## config.mk

```make
export PLATFORM = asap7
export DESIGN_NAME = bmp_stream_proc
export DESIGN_NICKNAME = d
export VERILOG_FILES = /design/src/rtl/bmp_stream_proc.sv
export SDC_FILE = /design/constraint.sdc
export NUM_CORES = 1
export LEC_CHECK = 0
export BUFFER_PORTS_ARGS = -buffer_cell BUFx2_ASAP7_75t_R
export CAP_MARGIN = 20
export CORE_MARGIN = 1
export CORE_UTILIZATION = 30
export CORNER = TC
export CTS_BUF_LIST = BUFx4_ASAP7_75t_R
export DETAILED_ROUTE_END_ITERATION = 12
export GPL_TIMING_DRIVEN = 0
export PLACE_DENSITY_LB_ADDON = 0.2
export REMOVE_ABC_BUFFERS = 1
export SLEW_MARGIN = 10
export SYNTH_ARGS = -nofsm -noshare
export SYNTH_HDL_FRONTEND = slang
export SYNTH_SLANG_ARGS = --single-unit
```

## constraint.sdc

```tcl
# times in ps, capacitances in fF
create_clock -name clk -period 775 [get_ports clk]
set_clock_uncertainty 10 [all_clocks]
set_input_delay 77.5 -clock clk [delete_from_list [all_inputs] [get_ports clk]]
set_output_delay 77.5 -clock clk [all_outputs]
set_load 2 [all_outputs]
```

## src/rtl/bmp_stream_proc.sv

```systemverilog
// BMP copy/process engine: streams a BMP file from ROM to RAM, validating the header
// and applying a runtime-selected pixel operation to bytes at or above the pixel offset.
module bmp_stream_proc #(
  parameter int ADDR_WIDTH = 20,
  parameter int MAX_SIZE   = 786486,
  parameter int PIX_BYTES  = 3
) (
  input  logic                  clk,
  input  logic                  rst,
  input  logic                  in_valid,
  input  logic [1:0]            mode,
  input  logic [7:0]            thr,
  input  logic [7:0]            ROM_Q,
  output logic                  ROM_valid,
  output logic [ADDR_WIDTH-1:0] ROM_addr,
  output logic                  RAM_valid,
  output logic [7:0]            RAM_D,
  output logic [ADDR_WIDTH-1:0] RAM_addr,
  output logic                  busy,
  output logic                  done,
  output logic                  err
);

  localparam logic [31:0] MAX32  = 32'(MAX_SIZE);
  localparam logic [1:0]  K_LAST = 2'(PIX_BYTES - 1);

  typedef enum logic [2:0] {IDLE, RUN, DRAIN, DONE, ERR} state_t;

  typedef struct packed {
    logic                  v;
    logic [ADDR_WIDTH-1:0] a;
    logic [7:0]            d;
    logic                  pix;
    logic                  whole;
    logic [1:0]            k;
  } stage_t;

  state_t                state;
  logic [ADDR_WIDTH-1:0] rd_addr;
  logic [31:0]           size_reg;
  logic [31:0]           off_reg;
  logic                  size_known;
  logic [1:0]            mode_reg;
  logic [7:0]            thr_reg;
  logic                  rx_v;
  logic [ADDR_WIDTH-1:0] rx_a;
  logic [1:0]            pix_k;
  stage_t                s1;
  stage_t                s2;
  logic [7:0]            gray_reg;

  logic [31:0] limit;
  logic [31:0] rx_ext;
  logic [31:0] rd_ext;
  logic [31:0] size_full;
  logic [31:0] off_full;
  logic        fault;
  stage_t      rx_stage;
  logic [9:0]  gray_sum;
  logic [7:0]  gray_now;
  logic [7:0]  shade;
  logic [7:0]  out_d;

  // rx stage is the byte currently on ROM_Q; when s2 holds a pixel's B byte,
  // s1 holds G and ROM_Q holds R, so gray is formed just in time for B's write.
  always_comb begin
    limit     = size_known ? size_reg : MAX32;
    rx_ext    = 32'(rx_a);
    rd_ext    = 32'(rd_addr);
    size_full = {ROM_Q, size_reg[23:0]};
    off_full  = {ROM_Q, off_reg[23:0]};
    fault     = 1'b0;
    if (rx_v) begin
      case (rx_ext)
        32'd0:   fault = (ROM_Q != 8'h42);
        32'd1:   fault = (ROM_Q != 8'h4D);
        32'd5:   fault = (size_full > MAX32) || (size_full < 32'd54);
        32'd13:  fault = (off_full < 32'd14) || (off_full >= size_reg);
        default: fault = 1'b0;
      endcase
    end

    rx_stage.v     = rx_v;
    rx_stage.a     = rx_a;
    rx_stage.d     = ROM_Q;
    rx_stage.pix   = rx_v && (rx_ext >= 32'd14) && (rx_ext >= off_reg);
    rx_stage.whole = (rx_ext - 32'(pix_k) + 32'(PIX_BYTES)) <= size_reg;
    rx_stage.k     = pix_k;

    gray_sum = 10'(s2.d) + {1'b0, s1.d, 1'b0} + 10'(ROM_Q);
    gray_now = 8'(gray_sum >> 2);
    shade    = (s2.k == 2'd0) ? gray_now : gray_reg;

    out_d = s2.d;
    if (s2.pix && s2.whole && !(PIX_BYTES == 4 && s2.k == 2'd3)) begin
      case (mode_reg)
        2'd1:    out_d = ~s2.d;
        2'd2:    out_d = shade;
        2'd3:    out_d = (shade >= thr_reg) ? 8'hFF : 8'h00;
        default: out_d = s2.d;
      endcase
    end
  end

  // Read issue, header capture, 3-stage write delay line and control FSM.
  always_ff @(posedge clk or posedge rst) begin
    if (rst) begin
      state      <= IDLE;
      ROM_valid  <= 1'b0;
      ROM_addr   <= '0;
      RAM_valid  <= 1'b0;
      RAM_D      <= 8'h00;
      RAM_addr   <= '0;
      busy       <= 1'b0;
      done       <= 1'b0;
      err        <= 1'b0;
      rd_addr    <= '0;
      size_reg   <= '0;
      off_reg    <= '0;
      size_known <= 1'b0;
      mode_reg   <= 2'd0;
      thr_reg    <= 8'h00;
      rx_v       <= 1'b0;
      rx_a       <= '0;
      pix_k      <= 2'd0;
      s1         <= '0;
      s2         <= '0;
      gray_reg   <= 8'h00;
    end else begin
      rx_v      <= ROM_valid;
      rx_a      <= ROM_addr;
      s1        <= rx_stage;
      s2        <= s1;
      RAM_valid <= s2.v;
      RAM_addr  <= s2.a;
      RAM_D     <= out_d;
      if (s2.v && s2.pix && s2.whole && s2.k == 2'd0)
        gray_reg <= gray_now;
      if (rx_stage.pix)
        pix_k <= (pix_k == K_LAST) ? 2'd0 : pix_k + 2'd1;
      if (rx_v) begin
        case (rx_ext)
          32'd2:  size_reg[7:0]   <= ROM_Q;
          32'd3:  size_reg[15:8]  <= ROM_Q;
          32'd4:  size_reg[23:16] <= ROM_Q;
          32'd5: begin
            size_reg[31:24] <= ROM_Q;
            size_known      <= 1'b1;
          end
          32'd10: off_reg[7:0]   <= ROM_Q;
          32'd11: off_reg[15:8]  <= ROM_Q;
          32'd12: off_reg[23:16] <= ROM_Q;
          32'd13: off_reg[31:24] <= ROM_Q;
          default: ;
        endcase
      end

      case (state)
        RUN, DRAIN: begin
          if (fault) begin
            state     <= ERR;
            ROM_valid <= 1'b0;
            rx_v      <= 1'b0;
            s1.v      <= 1'b0;
            s2.v      <= 1'b0;
            RAM_valid <= 1'b0;
            busy      <= 1'b0;
            done      <= 1'b1;
            err       <= 1'b1;
          end else if (state == RUN) begin
            if (rd_ext < limit) begin
              ROM_valid <= 1'b1;
              ROM_addr  <= rd_addr;
              rd_addr   <= rd_addr + 1'b1;
              if (rd_ext + 32'd1 >= limit)
                state <= DRAIN;
            end else begin
              ROM_valid <= 1'b0;
            end
          end else begin
            ROM_valid <= 1'b0;
            if (RAM_valid && 32'(RAM_addr) == limit - 32'd1) begin
              state <= DONE;
              busy  <= 1'b0;
              done  <= 1'b1;
            end
          end
        end
        default: begin
          ROM_valid <= 1'b0;
          if (in_valid) begin
            state      <= RUN;
            busy       <= 1'b1;
            done       <= 1'b0;
            err        <= 1'b0;
            mode_reg   <= mode;
            thr_reg    <= thr;
            rd_addr    <= '0;
            size_reg   <= '0;
            off_reg    <= '0;
            size_known <= 1'b0;
            pix_k      <= 2'd0;
          end
        end
      endcase
    end
  end

endmodule

```

==> results.md, run 1 <==
- Pwr Total: 1.77 mW
- Fill cell count: 4023
- Cell row count: 106
- DRT Pass-1 Iters: 4
- Worst endpoint required time: 844 ps
- Die Width: 30.7 um
- Largest area contributor in the netlist: DFFASRHQNx1
- Slew margin rel.: 0.198
- Critical path class: reg -> reg
- Top_reg_cell synth: DFFASRHQNx1
- Final setup vio count: 0
- Mapped Cells: 1814
- Max cap viols: 0
- Worst vdd ir: 1650 uV
- Initial core utilization: 0.301
- Mapped Area: 247 um2
- CP max FO: 25
- Drt via density: 7.62
- Layout cell share with drive strength beyond 1: 0.313
- Yosys warnings: 1
- Detailed Route WL: 6600 um
- Fin. max-slew vios: 0
- Post-synthesis sequential element count: 248
- Depth of the most critical reg-to-reg path: 10
- Slew @ Worst Pin: 257 ps
- Post-Layout Cell Count: 2419
- Die area: 943 um2
- Drt wl/cell: 2.73 um
- Sequential fraction of the synthesis area: 0.380
- Placed cell count: 2300
- CP Data Arrival Time: 826 ps
- Mean area per synthesized cell: 0.136 um2
- Fin nets: 2148
- Largest registers: s1 x33, s2 x33
- Skew-Pair Late Insertion Delay: 105 ps
- Antenna diodes: 0
- CTS tree: built
- M4 wire len: 446 um
- RSZ-0062 raised after global routing: false
- Ranking of synthesized cells by area: DFFASRHQNx1, XNOR2x2, AO21x1
- Number of remaining DRC errors: 0
- GPL Wtd Cong: 0.581
- Final min period: 756 ps
- Post-route clock period utilization: 0.976
- Final antenna-violating net count: 0
- Final hold violation count: 0
- Largest net degree at the start of global routing: 53
- Core Region: 821 um2
- HPWL Detailed: 4920 um
- Post-Place Setup Slack: -8.50 ps
- CP Capture Type: flop
- Status: finished clean
- Fmax: 1320 MHz
- Hold WC Path Type: in -> async
- Yosys cell types: 47
- Die H: 30.7 um
- Maximum root-to-sink buffer count: 3
- Synth top area share: 0.380
- Vias in the first global route: 16400
- Final worst-path setup slack: 18.6 ps
- Drt initial violations: 594
- Root buffer cell: BUFx4
- First-pass GRT wire length: 9750 um
- Final core utilization: 0.338
- Congestion Overflow GR: 0
- Synth-to-layout area growth: 12.1%
- Clk pin slew, worst setup/hold paths: 17 ps
- Tot GR Track Use: 0.0834
- Port Buffer Count: 73
- Asr flop ratio synth: 1.00
- Post-CTS Setup Inserts: 0
- Most common cell in the netlist: DFFASRHQNx1
- DR vias: 18400
- M2 wire length: 2660 um
- Clk sink count: 248
- Total CTS buffers: 49
- H-tree depth: 2
- Top Ports: 74
- M3 Wirelength: 3340 um
- Post-synth top cells: DFFASRHQNx1, INVx1, AO21x1
- Pwr/cell area: 6370 nW/um2
- CP Launch Type: flop
- Leak pwr: 206 nW
area by class of cell:
type | count | area [um2] | share of cell area
tie cells | 248 | 10.8 | 0.0391
clock buffers | 70 | 7.14 | 0.0258
well taps | 266 | 7.76 | 0.0280
clock inverters | 16 | 1.08 | 0.00389
flip-flops and latches | 248 | 94.0 | 0.339
inverters | 239 | 10.5 | 0.0380
repair buffers | 127 | 12.3 | 0.0444
multi-input cells | 1205 | 134 | 0.482
timing repair:
action / 4_1_cts / 5_1_grt
hold buffers: 32 / 1
setup endpoints to repair: 3 / 5
endpoints found under the hold margin: 56 / 1
pin swaps: 0 / 1
resized for setup: 1 / 1
worst max-delay path, stage by stage, from the launching register on:
cell	delay, ps
DFFASRHQNx1	95
OR5x2	98
OR4x2	69
OA211x2	38
OR4x1	41
OR5x1	51
NOR3x1	18
AND5x2	51
AO21x2	55
AO21x1	97
AO33x2	60
worst paths after layout:
path / startpoint / end / slack (ps)
worst max-delay path: rd_addr[0] / rd_addr[15] / 19
min in group clk: ROM_Q[0] / s1[4] / 13
worst min-delay path: rst / RAM_addr[19] / 8
max in group asynchronous: rst / thr_reg[1] / 604
worst min register to register: s1[27] / s2[27] / 29
worst max register to register: rd_addr[0] / rd_addr[15] / 19
cell usage in the layout (no fill, tap or decap), types with 9 or more instances in the layout:
cell type    Yosys  routed
OR4x1           44      44
MAJx2           24      24
INVx2            3      16
AO221x1         23      23
BUFx2          108     106
OAI21x1         26      26
TIEHIx1          1     248
NAND3x1         14      14
FAx1             9       9
AO22x1          22      22
OR2x2           40      40
AO21x1         143     143
AND2x2         116     116
AOI211x1         9       9
AOI22x1         13      13
OR5x1           17      16
AO32x1          18      18
XNOR2x2         90      90
AND3x1          49      49
OA211x2         47      47
OA21x2          81      81
AO31x2          10      10
NAND2x1         94      93
INVx1          236     235
DFFASRHQNx1    248     248
AND5x1          22      22
AOI21x1         30      30
XOR2x2          17      17
BUFx6f           5      12
AND4x1          57      57
NOR2x1         101     101
NOR3x1          10      10
OR3x1           39      39
BUFx4            0      70
per-layer routing:
| metal | track usage | vias to the layer above |
|---|---|---|
| M7 | 0 | - |
| M6 | 0 | 0 |
| M5 | 0.0148 | 2 |
| M4 | 0.0159 | 134 |
| M3 | 0.176 | 896 |
| M2 | 0.198 | 10800 |
| M1 | - | 6614 |
power breakdown:
part / total, mW / internal [mW] / switching [mW]
combinational: 0.860 / 0.400 / 0.459
sequential: 0.589 / 0.479 / 0.110
clock: 0.318 / 0.165 / 0.152
total: 1.77 / 1.04 / 0.722
kinds of logic after synthesis:
group,after synthesis,synth area share
flops,248,0.380
xor+xnor,108,0.0701
buf+inv,360,0.0803
compound gates,459,0.217
other cells,1,0.000177
fa+ha+maj,33,0.0202
simple gates,605,0.232
per-stage QoR:
| step | area, um2 | hold slack [ps] | setup TNS [ps] |
|---|---|---|---|
| global placement | 262 | 36.9 | -75509 |
| finish | 277 | 8.44 | 0 |
| detailed placement | 267 | 36.9 | -26.6 |
| floorplan | 249 | 36.6 | -150 |
| global route | 277 | 1.46 | 0 |
| CTS | 277 | 0.479 | 0 |
Note: power is estimated with default switching activity, not from simulation.
==> run 2: changes to the inputs <==
--- a/config.mk
+++ b/config.mk
@@ -7,10 +7,11 @@
 export LEC_CHECK = 0
 export BUFFER_PORTS_ARGS = -buffer_cell BUFx2_ASAP7_75t_R
 export CAP_MARGIN = 20
+export CORE_ASPECT_RATIO = 1.75
 export CORE_MARGIN = 1
 export CORE_UTILIZATION = 30
 export CORNER = TC
-export CTS_BUF_LIST = BUFx4_ASAP7_75t_R
+export CTS_BUF_LIST = BUFx16f_ASAP7_75t_R
 export DETAILED_ROUTE_END_ITERATION = 12
 export GPL_TIMING_DRIVEN = 0
 export PLACE_DENSITY_LB_ADDON = 0.2
==> results.md, run 2 (synthesis gave the netlist of run 1 again) <==
- Status: finished clean
- Drt via density: 7.55
- Leak pwr: 205 nW
- Drt initial violations: 446
- Min-Delay Startpoint: thr[3]
- Final antenna-violating net count: 0
- Fin nets: 2084
- Hold Path End: thr_reg[3]
- Worst vdd ir: 3610 uV
- FF/Latch Area: 94.0 um2
- Top Ports: 74
- Drt wl/cell: 2.88 um
- Placed cell count: 2315
- Maximum root-to-sink buffer count: 3
- Hold WC Path Type: in -> reg
- Final hold violation count: 0
- Critical path class: reg -> reg
- FF-to-FF Start: rd_addr[0]
- CP bufs+invs: 0
- Final min period: 749 ps
- Largest registers: s1 x33, s2 x33
- Worst Hold Margin: 14.2 ps
- CP Data Arrival Time: 790 ps
- Layout cell share with drive strength beyond 1: 0.283
- Total CTS buffers: 16
- Clk pin slew, worst setup/hold paths: 18 ps
- Hold Path Cell Cnt: 2
- Congestion Overflow GR: 0
- R2R Setup Slk: 26 ps
- H-tree depth: 1
- Fill cell count: 3880
- M4 wire len: 296 um
- CP max-delay cell: OR5x2
- Fmax: 1340 MHz
- Synth-to-layout area growth: 10.9%
- Worst endpoint required time: 817 ps
- CP Launch Type: flop
- Most frequent cells in the layout: DFFASRHQNx1, TIEHIx1, INVx1
- CTS tree: built
- Final core utilization: 0.335
- Area of the multi-input gates: 134 um2
- M3 Wirelength: 4070 um
- CP Capture Type: flop
- Skew-Pair Late Insertion Delay: 75 ps
- Post-route clock period utilization: 0.966
- DRT Pass-1 Iters: 6
- Top delay family on crit path: simple AND/OR/NAND/NOR gates
- Detailed Route WL: 6760 um
- Post-CTS Setup Inserts: 0
- Port Buffer Count: 73
- Antenna diodes: 0
- Core Region: 819 um2
- Die Width: 23.7 um
- Post-Layout Cell Count: 2344
- M2 wire length: 2220 um
- Cell row count: 140
- RR Endpoint: rd_addr[15]
- Critical-path cell list: OR5x2 -> OR4x2 -> OA211x2 -> OR4x1 -> OR5x1 -> NOR3x1 -> AND5x2 -> AO21x2 -> AO21x1 -> AO33x2
- CP peak stage delay: 98 ps
- WP depth: 10
- Vias in the first global route: 16100
- Slew margin rel.: 0.269
- Largest net degree at the start of global routing: 49
- Root buffer cell: BUFx16f
- Die H: 40.0 um
- GPL Wtd Cong: 0.592
- Initial core utilization: 0.302
- Tot GR Track Use: 0.0839
- First-pass GRT wire length: 9830 um
- RSZ-0062 raised after global routing: false
- Fin. max-slew vios: 0
- Total Neg Setup Slack: 0 ps
- Slew @ Worst Pin: 234 ps
- Final setup vio count: 0
- CP max FO: 25
- Depth of the most critical reg-to-reg path: 10
- Number of remaining DRC errors: 0
- Pwr/cell area: 6400 nW/um2
- Max cap viols: 0
- DR vias: 17700
- Clk sink count: 248
- Die area: 948 um2
- HPWL Detailed: 5320 um
[run 2: changes by cell type in the layout (fill, tap and decap cells not counted), moves of 11 or more]
cell     previous run  this run
BUFx4              70         0
BUFx2             106        74
INVx2              16         5
BUFx16f             2        16
[run 2: what timing repair did]
item                       CTS  global route
setup endpoints to repair    2             2
pin swaps                    0             1
gates resized for setup      1             1
hold endpoints to repair     2             0
gates cloned                 0             0
hold buffers                 1             0
[run 2: worst reg2reg max path: cells and delay by family, from the launching register on]
| kind | cells | stage delay, ps |
|---|---|---|
| AO/OA/AOI/OAI | 4 | 285 |
| AND/OR/NAND/NOR | 6 | 335 |
| flip-flops | 1 | 96 |
[run 2: routing by layer]
layer	global-route usage	vias up	share of wire
M1	-	6461	-
M2	0.157	10500	0.33
M3	0.213	681	0.60
M4	0.00982	103	0.044
M5	0.0173	0	0.026
M6	0	0	0
M7	0	-	0
[run 2: how the worst max path moves through the flow]
stage	from	end	slack (ps)
4_1_cts	rd_addr[0]	rd_addr[16]	16
3_5_place_dp	rd_addr[0]	rd_addr[14]	7
5_1_grt	rd_addr[0]	rd_addr[15]	15
3_3_place_gp	rst	s1[16]	-281
2_1_floorplan	size_known	ROM_addr[0]	-22
6_report	rd_addr[0]	rd_addr[15]	26
[run 2: power by group]
group          switching [mW]  internal [mW]
Sequential              0.112          0.479
Clock                   0.153          0.152
Combinational           0.462          0.400
[run 2: layout make-up]
cell class                 count  area share
clock buffer                  16      0.0187
clock inverter                12     0.00717
inverter                     239      0.0384
multi-input combinational   1205       0.487
sequential                   248       0.343
tap                          280      0.0298
tie                          248      0.0395
timing repair buffer          96      0.0370
[run 2: through the flow]
| step | setup WS, ps | power (mW) | area (um2) |
|---|---|---|---|
| 6_report | 26.5 | 1.76 | 274 |
| 5_1_grt | 14.5 | 1.82 | 274 |
| 4_1_cts | 16.1 | 1.77 | 274 |
| 3_5_place_dp | 6.70 | 1.46 | 267 |
| 3_3_place_gp | -281 | 1.44 | 262 |
| 2_1_floorplan | -21.5 | 1.25 | 249 |
